### src/rtl/pe_pkg.sv
// Shared widths, defaults and lane helpers for the PE dot/accumulate block.
// Pure definitions: no state, no latency, no backpressure.
package pe_types;

  localparam int FEATURE_WIDTH_DEF     = 5;
  localparam int FILTER_WIDTH_DEF      = 5;
  localparam int DOT_SIZE_DEF          = 8;
  localparam int MULT_OUTPUT_WIDTH_DEF = 9;
  localparam int DOT_OUTPUT_WIDTH_DEF  = 12;
  localparam int DOT_LATENCY_DEF       = 5;
  localparam int ACCUM_WIDTH_DEF       = 16;

  localparam int LANE_MAX   = 16;
  localparam int LANE_IDX_W = $clog2(LANE_MAX);

  // Sign-extends a width-bit lane and folds the most negative code onto its
  // neighbour so every operand magnitude is representable after negation.
  function automatic logic signed [LANE_MAX-1:0] unpack_lane(
    input logic [LANE_MAX-1:0] raw,
    input int                  width
  );
    logic signed [LANE_MAX-1:0] ext;
    int                         v;
    int                         lo;
    for (int b = 0; b < LANE_MAX; b++) begin
      ext[LANE_IDX_W'(b)] = (b < width) ? raw[LANE_IDX_W'(b)] : raw[LANE_IDX_W'(width - 1)];
    end
    v  = int'(ext);
    lo = -(1 << (width - 1));
    if (v == lo) begin
      v = lo + 1;
    end
    return LANE_MAX'(v);
  endfunction

endpackage

### src/rtl/pe_if.sv
// Beat input and result output bundle of the PE.
// Plain valid strobes in both directions; there is no backpressure path.
interface pe_if
  import pe_types::*;
#(
  parameter int DOT_SIZE          = DOT_SIZE_DEF,
  parameter int FEATURE_WIDTH     = FEATURE_WIDTH_DEF,
  parameter int FILTER_WIDTH      = FILTER_WIDTH_DEF,
  parameter int FIXED_ACCUM_WIDTH = ACCUM_WIDTH_DEF
);

  logic                                i_valid;
  logic                                i_first;
  logic                                i_last;
  logic [DOT_SIZE*FEATURE_WIDTH-1:0]   i_features;
  logic [DOT_SIZE*FILTER_WIDTH-1:0]    i_filter;
  logic                                o_valid;
  logic signed [FIXED_ACCUM_WIDTH-1:0] o_result;

  modport master (
    output i_valid, i_first, i_last, i_features, i_filter,
    input  o_valid, o_result
  );

  modport slave (
    input  i_valid, i_first, i_last, i_features, i_filter,
    output o_valid, o_result
  );

endinterface

### src/rtl/pe_dot.sv
// Clamped signed lane multiply and adder chain, DOT_LATENCY register stages deep.
// Flags ride alongside the dot; no backpressure, one beat per clock.
module pe_dot
  import pe_types::*;
#(
  parameter int FEATURE_WIDTH     = FEATURE_WIDTH_DEF,
  parameter int FILTER_WIDTH      = FILTER_WIDTH_DEF,
  parameter int DOT_SIZE          = DOT_SIZE_DEF,
  parameter int MULT_OUTPUT_WIDTH = MULT_OUTPUT_WIDTH_DEF,
  parameter int DOT_OUTPUT_WIDTH  = DOT_OUTPUT_WIDTH_DEF,
  parameter int DOT_LATENCY       = DOT_LATENCY_DEF
) (
  input  logic                               clock,
  input  logic                               reset,
  input  logic                               in_valid,
  input  logic                               in_first,
  input  logic                               in_last,
  input  logic [DOT_SIZE*FEATURE_WIDTH-1:0]  features,
  input  logic [DOT_SIZE*FILTER_WIDTH-1:0]   filter,
  output logic                               out_valid,
  output logic                               out_first,
  output logic                               out_last,
  output logic signed [DOT_OUTPUT_WIDTH-1:0] dot
);

  localparam int NST = DOT_LATENCY - 1;

  logic signed [MULT_OUTPUT_WIDTH-1:0] prod_q [DOT_SIZE];
  logic signed [DOT_OUTPUT_WIDTH-1:0]  psum   [DOT_SIZE+1];
  logic                                p_vld, p_first, p_last;

  logic signed [DOT_OUTPUT_WIDTH-1:0]  st_dot   [NST];
  logic                                st_vld   [NST];
  logic                                st_first [NST];
  logic                                st_last  [NST];

  assign psum[0] = '0;

  for (genvar k = 0; k < DOT_SIZE; k++) begin : g_lane
    logic signed [LANE_MAX-1:0] fa, fb;
    assign fa = unpack_lane(LANE_MAX'(features[k*FEATURE_WIDTH +: FEATURE_WIDTH]), FEATURE_WIDTH);
    assign fb = unpack_lane(LANE_MAX'(filter[k*FILTER_WIDTH +: FILTER_WIDTH]), FILTER_WIDTH);

    always_ff @(posedge clock) begin
      prod_q[k] <= MULT_OUTPUT_WIDTH'(fa * fb);
    end

    assign psum[k+1] = psum[k] + DOT_OUTPUT_WIDTH'(prod_q[k]);
  end

  always_ff @(posedge clock) begin
    if (reset) begin
      p_vld <= 1'b0;
    end else begin
      p_vld <= in_valid;
    end
    p_first <= in_first;
    p_last  <= in_last;
  end

  always_ff @(posedge clock) begin
    if (reset) begin
      st_vld[0] <= 1'b0;
    end else begin
      st_vld[0] <= p_vld;
    end
    st_dot[0]   <= psum[DOT_SIZE];
    st_first[0] <= p_first;
    st_last[0]  <= p_last;
  end

  // Remaining stages are pure delay so the dot emerges DOT_LATENCY clocks after its beat.
  for (genvar s = 1; s < NST; s++) begin : g_stage
    always_ff @(posedge clock) begin
      if (reset) begin
        st_vld[s] <= 1'b0;
      end else begin
        st_vld[s] <= st_vld[s-1];
      end
      st_dot[s]   <= st_dot[s-1];
      st_first[s] <= st_first[s-1];
      st_last[s]  <= st_last[s-1];
    end
  end

  assign out_valid = st_vld[NST-1];
  assign out_first = st_first[NST-1];
  assign out_last  = st_last[NST-1];
  assign dot       = st_dot[NST-1];

endmodule

### src/rtl/pe.sv
// Processing element: pipelined dot product feeding a saturating accumulator.
// Result strobes DOT_LATENCY+1 clocks after the last beat; no backpressure.
module pe
  import pe_types::*;
#(
  parameter int FEATURE_WIDTH     = FEATURE_WIDTH_DEF,
  parameter int FILTER_WIDTH      = FILTER_WIDTH_DEF,
  parameter int DOT_SIZE          = DOT_SIZE_DEF,
  parameter int MULT_OUTPUT_WIDTH = MULT_OUTPUT_WIDTH_DEF,
  parameter int DOT_OUTPUT_WIDTH  = DOT_OUTPUT_WIDTH_DEF,
  parameter int DOT_LATENCY       = DOT_LATENCY_DEF,
  parameter int FIXED_ACCUM_WIDTH = ACCUM_WIDTH_DEF,
  parameter int PE_ID             = 0,
  parameter int CHAIN_ID          = 0,
  parameter int USE_ALM_DOT       = 1,
  parameter int USE_ALM_ACCUM     = 1
) (
  input logic  clock,
  input logic  reset,
  pe_if.slave  bus
);

  localparam int AW = FIXED_ACCUM_WIDTH;

  if (DOT_LATENCY < 2 || FEATURE_WIDTH > LANE_MAX || FILTER_WIDTH > LANE_MAX ||
      PE_ID < 0 || CHAIN_ID < 0 || USE_ALM_DOT > 1 || USE_ALM_ACCUM > 1) begin : g_bad_params
    $error("pe: unsupported parameter combination");
  end

  logic                               dot_vld, dot_first, dot_last;
  logic signed [DOT_OUTPUT_WIDTH-1:0] dot;
  logic signed [AW-1:0]               acc_q, base, acc_next;
  logic signed [AW:0]                 sum_wide;

  pe_dot #(
    .FEATURE_WIDTH     (FEATURE_WIDTH),
    .FILTER_WIDTH      (FILTER_WIDTH),
    .DOT_SIZE          (DOT_SIZE),
    .MULT_OUTPUT_WIDTH (MULT_OUTPUT_WIDTH),
    .DOT_OUTPUT_WIDTH  (DOT_OUTPUT_WIDTH),
    .DOT_LATENCY       (DOT_LATENCY)
  ) u_dot (
    .clock     (clock),
    .reset     (reset),
    .in_valid  (bus.i_valid),
    .in_first  (bus.i_first),
    .in_last   (bus.i_last),
    .features  (bus.i_features),
    .filter    (bus.i_filter),
    .out_valid (dot_vld),
    .out_first (dot_first),
    .out_last  (dot_last),
    .dot       (dot)
  );

  // One guard bit catches overflow; a pinned rail naturally stays pinned
  // until an add of the opposite sign pulls it back in range.
  always_comb begin
    base     = dot_first ? '0 : acc_q;
    sum_wide = (AW+1)'(base) + (AW+1)'(dot);
    acc_next = sum_wide[AW-1:0];
    if (sum_wide[AW] != sum_wide[AW-1]) begin
      acc_next = sum_wide[AW] ? {1'b1, {(AW-1){1'b0}}} : {1'b0, {(AW-1){1'b1}}};
    end
  end

  always_ff @(posedge clock) begin
    if (reset) begin
      acc_q        <= '0;
      bus.o_valid  <= 1'b0;
      bus.o_result <= '0;
    end else begin
      bus.o_valid <= dot_vld & dot_last;
      if (dot_vld) begin
        acc_q <= acc_next;
        if (dot_last) begin
          bus.o_result <= acc_next;
        end
      end
    end
  end

endmodule

### src/flat_wrapper.sv
// flat-port wrapper written by rule: the top's interface ports become plain ports
module pe_flat import pe_types::*;
#(
  parameter int FEATURE_WIDTH     = FEATURE_WIDTH_DEF,
  parameter int FILTER_WIDTH      = FILTER_WIDTH_DEF,
  parameter int DOT_SIZE          = DOT_SIZE_DEF,
  parameter int MULT_OUTPUT_WIDTH = MULT_OUTPUT_WIDTH_DEF,
  parameter int DOT_OUTPUT_WIDTH  = DOT_OUTPUT_WIDTH_DEF,
  parameter int DOT_LATENCY       = DOT_LATENCY_DEF,
  parameter int FIXED_ACCUM_WIDTH = ACCUM_WIDTH_DEF,
  parameter int PE_ID             = 0,
  parameter int CHAIN_ID          = 0,
  parameter int USE_ALM_DOT       = 1,
  parameter int USE_ALM_ACCUM     = 1
)
  (clock, reset, bus_i_valid, bus_i_first, bus_i_last, bus_i_features, bus_i_filter, bus_o_valid, bus_o_result);
  pe_if #(.DOT_SIZE(DOT_SIZE), .FEATURE_WIDTH(FEATURE_WIDTH), .FILTER_WIDTH(FILTER_WIDTH), .FIXED_ACCUM_WIDTH(FIXED_ACCUM_WIDTH)) bus_i ();
  input logic clock;
  input logic reset;
  input wire logic [$bits(bus_i.i_valid)-1:0] bus_i_valid;
  input wire logic [$bits(bus_i.i_first)-1:0] bus_i_first;
  input wire logic [$bits(bus_i.i_last)-1:0] bus_i_last;
  input wire logic [$bits(bus_i.i_features)-1:0] bus_i_features;
  input wire logic [$bits(bus_i.i_filter)-1:0] bus_i_filter;
  output wire logic [$bits(bus_i.o_valid)-1:0] bus_o_valid;
  output wire logic [$bits(bus_i.o_result)-1:0] bus_o_result;
  assign bus_i.i_valid = bus_i_valid;
  assign bus_i.i_first = bus_i_first;
  assign bus_i.i_last = bus_i_last;
  assign bus_i.i_features = bus_i_features;
  assign bus_i.i_filter = bus_i_filter;
  assign bus_o_valid = bus_i.o_valid;
  assign bus_o_result = bus_i.o_result;
  pe #(.FEATURE_WIDTH(FEATURE_WIDTH), .FILTER_WIDTH(FILTER_WIDTH), .DOT_SIZE(DOT_SIZE), .MULT_OUTPUT_WIDTH(MULT_OUTPUT_WIDTH), .DOT_OUTPUT_WIDTH(DOT_OUTPUT_WIDTH), .DOT_LATENCY(DOT_LATENCY), .FIXED_ACCUM_WIDTH(FIXED_ACCUM_WIDTH), .PE_ID(PE_ID), .CHAIN_ID(CHAIN_ID), .USE_ALM_DOT(USE_ALM_DOT), .USE_ALM_ACCUM(USE_ALM_ACCUM)) u_core (.clock(clock), .reset(reset), .bus(bus_i));
endmodule
### config.mk
export PLATFORM = ihp-sg13g2
export DESIGN_NAME = pe_flat
export DESIGN_NICKNAME = d
export VERILOG_FILES = /design/src/rtl/pe_pkg.sv /design/src/rtl/pe_if.sv /design/src/rtl/pe_dot.sv /design/src/rtl/pe.sv /design/src/flat_wrapper.sv
export SDC_FILE = /design/constraint.sdc
export NUM_CORES = 1
export LEC_CHECK = 0
export BUFFER_PORTS_ARGS = -buffer_cell sg13g2_buf_2
export CAP_MARGIN = 5
export CORE_MARGIN = 20
export CORE_UTILIZATION = 55
export DETAILED_ROUTE_END_ITERATION = 16
export GPL_ROUTABILITY_DRIVEN = 0
export PLACE_DENSITY = 0.76
export SYNTH_ARGS = -nofsm -noshare
export SYNTH_HDL_FRONTEND = slang
export SYNTH_HIERARCHICAL = 1
export SYNTH_SLANG_ARGS = --single-unit
### constraint.sdc
create_clock -name clock -period 2.45 [get_ports clock]
set_clock_uncertainty 0.15 [all_clocks]
set_input_delay 0.245 -clock clock [delete_from_list [all_inputs] [get_ports clock]]
set_output_delay 0.245 -clock clock [all_outputs]
set_load 0.03 [all_outputs]
---- Word-level counts from Yosys, hierarchy flattened ----
Memory sizes are Yosys's and may differ from the RTL's.
Cells that the tools add are included.
Widths: inputs -> output; s select.
cells by class
  multipliers ............................. 8
  add/subtract/negate cells ............... 8
  reductions and logical operators ........ 1
  bitwise operators ....................... 5
  multiplexer cells ....................... 10
  equality and inequality tests ........... 1
operators by type and width
  cell              number
  $mul 8x8->9       8
  $add 12x9->12     4
  $mux 16           3
  $add 16x12->17    1
  $add 11x9->12     1
  $add 10x9->11     1
  $add 9x9->10      1
  $mux 1            7
  $or 1x1->1        4
  $reduce_and 2->1  1
  $and 1x1->1       1
  $ne 1x1->1        1
word-level totals
  register bits after elaboration ......... 36
  input bits .............................. 85
  output and inout bits ................... 17
  memory bits (writable) .................. 132
  memories kept ........................... 5
  logic and storage cells ................. 44
memories
  name                   words  bits a word  rd ports  clocked after Yosys merged registers in  write ports  line          RTL
  u_core.u_dot.prod_q    8      9            8         0                                        8            pe_dot.sv:28  logic signed [MULT_OUTPUT_WIDTH-1:0] prod_q [DOT_SIZE];
  u_core.u_dot.st_dot    4      12           4         0                                        4            pe_dot.sv:32  logic signed [DOT_OUTPUT_WIDTH-1:0] st_dot [NST];
  u_core.u_dot.st_first  4      1            4         0                                        4            pe_dot.sv:34  logic st_first [NST];
  u_core.u_dot.st_last   4      1            4         0                                        4            pe_dot.sv:35  logic st_last [NST];
  u_core.u_dot.st_vld    4      1            4         0                                        4            pe_dot.sv:33  logic st_vld [NST];

---- Depth between registers and ports, before layout ----
Gate-level depths: netlist of the first run.
An unclocked memory read counts as a cell.
  word-level depth ........................ 8
  gate-level depth with buffers ........... 19
  depth with buffers taken out ............ 14

---- Cells and area by module ----
Netlist of the first run, hierarchy kept.
by module, submodules not included
  module  area each (um2)  seq. area each (um2)  cells an instance  instances
  pe_dot  28905.1          6613.5                2379               1
  pe      4428.5           1616.6                339                1

---- Least setup slack after synthesis of the first run ----
Ideal clock, no wire load.
  kind .................................... input port to flip-flop
  start point ............................. in bus_i_filter[25]
  end point ............................... mem u_core/u_dot/prod_q[1][17] (netlist name)
  required time ........................... 2173 ps
  stages .................................. 16
  setup slack ............................. -9 ps
  data arrival time ....................... 2182 ps
  setup time .............................. 127 ps
  buffers on the path ..................... 3
  path through ............................ buf_1 and2_1 buf_2 xnor2_1 xnor2_1 xor2_1 xor2_1 xnor2_1 xor2_1 a21o_1 or2_1 buf_1 a21o_1 o21ai_1 a221oi_1 xnor2_1
RTL lines
  element             line                RTL
  start: declaration  flat_wrapper.sv:24  input wire logic [$bits(bus_i.i_filter)-1:0] bus_i_filter;
  end: declaration    pe_dot.sv:28

==> results.md, run 1 <==
- Worst setup EP type: flip-flop
- Clock slew at reported path FFs: 0.03 ns
- RR Startpoint: u_core/u_dot/prod_q[0][19]
- WS Path Type: flip-flop to flip-flop
- Fin crit period: about 2.5 ns
- Detailed Route WL: 60500 um
- Setup TNS: -0.0789 ns
- CP delay by family, top: compound AO/OA/AOI/OAI gates
- Number of routed nets with antenna violations: 0
- DRC: 0
- Worst-path fanout max: 4
- CORE AREA: between 50000 and 60000 um^2
- HP Class: primary input to flip-flop
- CTS Sinks: around 170
- Max H-tree Level: 5
- Layout net count: approximately 3100
- Max-fanout violation count: 1
- 1st-iter DRT viols: 1159
- Vias/cell: 5.93
- Max-slew violations: 0
- First-pass GRT wire length: slightly below 100000 um
- Clock insertion delay at the later pin of the skew report: approximately 0.37 ns
- CP arrival: between 2 and 3 ns
- Req. time, crit path: between 2 and 3 ns
- Hold path depth: 3
- Worst path max stage delay: between 0.2 and 0.25 ns
- # Taps: 0
- Number of I/O pins: between 100 and 150
- Max Cap Violations: 0
- Die Y: 286 um
- Overflow left after global routing: 0
- Hold path start: bus_i_features[36]
- Row cnt: 64
- Area grow syn2layout: 12.0%
- Maximum clock rate: 402 MHz
- Ratio of final minimum period to clock period: 1.02
- CP max stage cell: o21ai_1
- Initial core utilization: 0.561
- CTS Buffer Depth: 3
- Syn Area/Cell: 12.3 um^2
- Ys flop type: dfrbpq_1
- Slew margin rel.: 0.858
- Die area: about 82000 um^2
- Gate Count Post-Synth: ~2700
- Hold Vio Cnt, Final: 0
- Filler instances: about 3200
- Vias in the first global route: roughly 17000
- Initial antenna violation count: 0
- Synth Register Bits: about 170
- WHS Endpoint: u_core/u_dot/prod_q[1][28]
- Buffers & Inverters on Critical Path: 3
- Reg-to-reg endpoint: u_core/u_dot/st_dot[0][11]
- Diodes inserted: 0
- Detail Placement HPWL: around 48000 um
- DR WL/cell: around 20 um
- Failing checks: max-fanout violations, negative setup slack
- Status: finished, violations left
- Final setup viols: 3
- Sequential-to-total area share from yosys stat: 0.247
- Tightest Pin Transition: 0.356 ns
- Post-Syn Area: roughly 33000 um^2
- Width of the die: 286 um
- Yosys warning count: 5
- Unrepaired setup endpoints after global routing: yes
- Tot GR Track Use: 0.0949
- FF-to-FF setup slack: -0.04 ns
- Worst Setup Slack, final: -0.0388 ns
- Distinct cell type count after synthesis: 34
- DRT Pass-1 Iters: 5
- Cells along the critical path: xnor2_1 -> xnor2_1 -> o21ai_1 -> a21oi_2 -> o21ai_1 -> xor2_1 -> xnor2_1 -> a221oi_1 -> or3_1 -> and4_1 -> nor4_2 -> buf_1 -> buf_2 -> buf_2 -> a21oi_2 -> nor2_2 -> o21ai_1
- Clk root buf: buf_8
- CTS tree: built
- Port Buffers: 101
- Total CTS buffers: 49
- Vias: between 15000 and 20000
- Crit start category: flip-flop
- Share of cells above drive strength 1: 0.0733
- Pin count of the biggest net entering global routing: 17
- R2r worst-path depth: 17
==> sequential cells by signal (all words and copies together), names as in the netlist <==
signal and cells:
u_core/u_dot/prod_q 72, u_core/u_dot/st_dot 48, u_core/acc_q 16, u_core/bus.o_result 16, u_core/u_dot/st_first 4, u_core/u_dot/st_last 4
u_core/u_dot/st_vld 4, u_core/bus.o_valid 1, u_core/u_dot/p_first 1, u_core/u_dot/p_last 1, u_core/u_dot/p_vld 1
==> routing by layer <==
metal / routed length (um) / track usage / vias to the layer above / part of all wire
Metal5: 0 / 0 / - / 0
Metal4: 2930 / 0.00174 / 0 / 0.048
Metal3: 22800 / 0.128 / 602 / 0.38
Metal2: 34800 / 0.265 / 8006 / 0.58
Metal1: - / - / 9589 / -
==> how the worst max path moves through the flow <==
stage	start	cells past startpoint	end
2_1_floorplan	bus_i_filter[25]	16	u_core/u_dot/prod_q[1][17]
3_3_place_gp	u_core/u_dot/prod_q[0][14]	16	u_core/u_dot/st_dot[0][11]
3_5_place_dp	u_core/u_dot/prod_q[0][23]	15	u_core/u_dot/st_dot[0][10]
4_1_cts	u_core/u_dot/prod_q[0][12]	16	u_core/u_dot/st_dot[0][10]
5_1_grt	u_core/u_dot/prod_q[0][19]	17	u_core/u_dot/st_dot[0][11]
6_report	u_core/u_dot/prod_q[0][19]	17	u_core/u_dot/st_dot[0][11]
==> synthesized netlist by cell type, types with 8 or more instances <==
master / number / share of area
and3_1: 12 / 0.0046
or2_1: 49 / 0.013
nor2b_1: 54 / 0.015
xor2_1: 169 / 0.074
nor3_1: 45 / 0.012
or3_1: 10 / 0.0038
buf_1: 212 / 0.046
buf_4: 8 / 0.0035
nand2b_1: 70 / 0.019
a21oi_1: 201 / 0.055
mux2_1: 25 / 0.014
nand4_1: 22 / 0.0072
buf_2: 33 / 0.0090
nand2_1: 378 / 0.082
a22oi_1: 64 / 0.021
a221oi_1: 35 / 0.015
a21o_1: 51 / 0.019
o21ai_1: 296 / 0.081
nand3b_1: 13 / 0.0050
nor4_1: 8 / 0.0026
nor2_1: 208 / 0.045
xnor2_1: 333 / 0.15
inv_1: 102 / 0.017
nand3_1: 66 / 0.018
and2_1: 66 / 0.018
dfrbpq_1: 168 / 0.25
==> placed cells by master, fill, tap and decap left out, types with 34 or more instances in the layout <==
| master | instances |
|---|---|
| buf_8 | 34 |
| buf_1 | 245 |
| nor2b_1 | 52 |
| nor3_1 | 42 |
| and2_1 | 65 |
| dfrbpq_1 | 157 |
| a21oi_1 | 195 |
| a221oi_1 | 35 |
| or2_1 | 49 |
| nand3_1 | 66 |
| o21ai_1 | 296 |
| inv_1 | 110 |
| a21o_1 | 50 |
| nor2_1 | 205 |
| nand2_1 | 369 |
| buf_2 | 126 |
| xor2_1 | 169 |
| a22oi_1 | 64 |
| xnor2_1 | 333 |
| tiehi | 168 |
| nand2b_1 | 69 |
==> through the flow <==
step           setup WS (ns)  utilization  instances  instance area, um^2  hold slack [ns]
3_3_place_gp          0.0326        0.591       2951                35100           0.0344
5_1_grt               -0.208        0.628       3068                37300           0.0111
3_5_place_dp         -0.0911        0.591       2951                35100           0.0342
2_1_floorplan        0.00878            -       2884                34500           0.0336
6_report             -0.0388        0.628       3068                37300           0.0165
4_1_cts             0.000386        0.621       3034                36900         0.000310
==> kinds of logic after synthesis <==
logic type,Yosys count,synth area share
and+or+nand+nor,1017,0.254
DFF,168,0.247
AOI/OAI and AO/OA,649,0.192
muxes,25,0.0136
other,2,0.000435
xor gates and xnor gates,502,0.219
buffers and inverters,355,0.0753
==> worst min-delay path: cells and delay by family <==
kind / cells / cell delay (ns)
AND/OR/NAND/NOR: 1 / 0.07
XOR/XNOR: 1 / 0.07
buffers and inverters: 1 / 0.11
==> repair_timing <==
action	CTS	global route
resized for setup	5	42
hold endpoints to repair	10	0
pin swaps	15	76
hold buffers	7	0
setup buffers	19	34
endpoints found under the setup margin	3	11
==> area by class of cell <==
type | count | area, um^2 | share of cell area
clock buffer | 49 | 1500 | 0.0403
sequential | 168 | 8250 | 0.221
multi-input combinational | 2193 | 22700 | 0.608
timing repair buffer | 380 | 3070 | 0.0823
tie | 168 | 1220 | 0.0327
inverter | 102 | 555 | 0.0149
clock inverter | 8 | 43.5 | 0.00117
Power of run 1 is left out: the tool's default activity adds up to more than one toggle a clock period on the data nets, which glitch-free logic cannot reach.
==> run 2: changes to the inputs <==
- PLACE_DENSITY: 0.76 -> 0.86
==> run 2 against run 1 <==
The run still ends with max-fanout violations, negative setup slack unresolved. Critical path type unchanged. Global-route usage grew 0.32 points. Non-clock buffer count shrank 2. Hold slack improved by 0.018 ns. Register-to-register slack got worse by 0.11 ns. Utilization is essentially flat. First-iteration DRC count grew 14%. Die area unchanged. Setup slack got worse by 0.11 ns. Fmax decreased by 4.3%.
==> results.md, run 2 (synthesis gave the netlist of run 1 again) <==
- GRT Metal4 Usage: 0.00428 (was 0.00174)
- Clock slew at reported path FFs: 0.03 ns (about the same)
- Final hold slack: 0.0346 ns (was 0.0165 ns)
- Die Y: 286 um (unchanged)
- Critical path origin: u_core/u_dot/prod_q[0][18] (was u_core/u_dot/prod_q[0][19])
- Initial core utilization: 0.561 (unchanged)
- DP Worst Slack: -0.124 ns (was -0.0911 ns)
- Layout net count: 3145 (was 3147)
- Wire length on Metal4: 5250 um (was 2930 um)
- Cells along the critical path: a21o_1 -> nor2b_2 -> o21ai_1 -> buf_2 -> a22oi_1 -> xnor2_1 -> buf_2 -> nand2_2 -> a22oi_1 -> a221oi_1 -> or3_1 -> and4_1 -> nor4_2 -> buf_2 -> a21oi_2 -> o21ai_1 -> xnor2_1 (was xnor2_1 -> xnor2_1 -> o21ai_1 -> a21oi_2 -> o21ai_1 -> xor2_1 -> xnor2_1 -> a221oi_1 -> or3_1 -> and4_1 -> nor4_2 -> buf_1 -> buf_2 -> buf_2 -> a21oi_2 -> nor2_2 -> o21ai_1)
- Hold path depth: 0 (was 3)
- Metal3 Use GR: 0.131 (was 0.128)
- GRT Max-Usage Layer: Metal2 (unchanged)
- First-pass GRT wire length: 102000 um (was 98500 um)
- Row cnt: 64 (unchanged)
- Final std cells w/o fill: 3066 (was 3068)
- Maximum clock rate: 384 MHz (was 402 MHz)
- Share of cells above drive strength 1: 0.0734 (was 0.0733)
- 1st-iter DRT viols: 1325 (was 1159)
- Tot GR Track Use: 0.0980 (was 0.0949)
- Unrepaired setup endpoints after global routing: yes (unchanged)
- CP arrival: 2.68 ns (was 2.59 ns)
- CTS Sinks: 168 (unchanged)
- Hold Vio Cnt, Final: 0 (unchanged)
- GR Util Metal2: 0.273 (was 0.265)
- Detail Placement HPWL: 49500 um (was 48100 um)
- Fin crit period: 2.60 ns (was 2.49 ns)
- Final setup viols: 4 (was 3)
- Max Cap Violations: 0 (unchanged)
- Most common cell after layout, fill and taps aside: nand2_1 (unchanged)
- Clk root buf: buf_8 (unchanged)
- Slew margin rel.: 0.869 (was 0.858)
- Failing checks: max-fanout violations, negative setup slack (unchanged)
- Ratio of final minimum period to clock period: 1.06 (was 1.02)
- Worst setup EP type: flip-flop (unchanged)
- CTS Buffer Depth: 3 (unchanged)
- Metal2 wire length: 35100 um (was 34800 um)
- Port Buffers: 101 (unchanged)
- Detailed Route WL: 64100 um (was 60500 um)
- Worst Setup Slack, final: -0.151 ns (was -0.0388 ns)
- WS Path Type: flip-flop to flip-flop (unchanged)
- CTS tree: built (unchanged)
- CP most frequent cell: buf_2
- HP Class: flip-flop to flip-flop (was primary input to flip-flop)
- Total CTS buffers: 49 (unchanged)
- Max-fanout violation count: 1 (unchanged)
- DR WL/cell: 20.9 um (was 19.7 um)
- Diodes inserted: 0 (unchanged)
- Hold path start: u_core/u_dot/p_first (was bus_i_features[36])
- Pin count of the biggest net entering global routing: 17 (unchanged)
- Vias: 18914 (was 18197)
- Largest Register: u_core/u_dot/prod_q (unchanged)
- Tightest Pin Transition: 0.328 ns (was 0.356 ns)
- CORE AREA: 59500 um^2 (unchanged)
- Vias/cell: 6.17 (was 5.93)
- Overflow left after global routing: 0 (unchanged)
- Number of I/O pins: 102 (unchanged)
- Largest registers: u_core/u_dot/prod_q x72, u_core/u_dot/st_dot x48 (unchanged)
- Number of routed nets with antenna violations: 0 (unchanged)
- Clock insertion delay at the later pin of the skew report: 0.37 ns (about the same)
- Area grow syn2layout: 12.1% (was 12.0%)
- # Taps: 0 (unchanged)
- RR Startpoint: u_core/u_dot/prod_q[0][18] (was u_core/u_dot/prod_q[0][19])
- R2r worst-path depth: 17 (unchanged)
- Area post-placement: 35000 um^2 (was 35100 um^2)
- DRT Pass-1 Iters: 5 (unchanged)
- Initial antenna violation count: 0 (unchanged)
- Worst path max stage delay: 0.22 ns (was 0.21 ns)
- Most frequent cells in the layout: 371 x nand2_1, 333 x xnor2_1, 296 x o21ai_1, 237 x buf_1, 205 x nor2_1 (was 369 x nand2_1, 333 x xnor2_1, 296 x o21ai_1, 245 x buf_1, 205 x nor2_1)
- Metal3 WL: 23700 um (was 22800 um)
- Status: finished, violations left (unchanged)
- Max H-tree Level: 5 (unchanged)
- Vias in the first global route: 17113 (was 16914)
- Die area: 81900 um^2 (unchanged)
- Req. time, crit path: 2.53 ns (was 2.55 ns)
- Inst Count DP: 2936 (was 2951)
- Max-slew violations: 0 (unchanged)
- Width of the die: 286 um (unchanged)
- DRC: 0 (unchanged)
- Final instance area: 37400 um^2 (was 37300 um^2)
- Crit start category: flip-flop (unchanged)
- Max FFs per register: 72 (unchanged)
- Worst-path fanout max: 5 (was 4)
- CP max stage cell: dfrbpq_2 (was o21ai_1)
[run 2: changes by cell type in the layout (fill, tap and decap cells not counted), sizes merged]
cell and change:
buf -2
[run 2: critical path: cells and delay by family, from the launching register on]
kind                   cells  cell delay [ns]
AND/OR/NAND/NOR            5             0.64
flip-flops                 1             0.22
AO/OA/AOI/OAI              7             0.78
buffers and inverters      3             0.38
XOR/XNOR                   2             0.28
[run 2: cell type report]
class | count | area, um^2
multi-input combinational | 2193 | 22700
fill | 3101 | 22100
sequential | 168 | 8250
timing repair buffer | 378 | 3100
clock buffer | 49 | 1500
tie | 168 | 1220
inverter | 102 | 555
clock inverter | 8 | 43.5
[run 2: what timing repair did]
action / in CTS / in global routing
hold buffers: 7 / 0
endpoints found under the setup margin: 4 / 26
resized for setup: 22 / 23
hold endpoints to repair: 10 / 0
setup buffers: 29 / 40
pin swaps: 28 / 50
[run 2: final timing paths]
kind / slack [ns] / to
setup / recovery: -0.15 / u_core/u_dot/st_dot[0][10]
hold / removal: 0.03 / u_core/u_dot/st_first[0]
setup reg to reg: -0.15 / u_core/u_dot/st_dot[0][10]
hold reg to reg: 0.03 / u_core/u_dot/st_first[0]
[run 2: per-layer routing]
layer	part of all wire	vias to the layer above
Metal1	-	9584
Metal2	0.55	8319
Metal3	0.37	1005
Metal4	0.082	6
Metal5	0.0010	-
[run 2: per-stage QoR]
stage,TNS (ns),util
finish,-0.336,0.628
global route,-1.21,0.628
global placement,0,0.589
floorplan,0,-
detailed placement,-0.411,0.589
CTS,-0.00200,0.622
Power of run 2 is left out for the same reason.
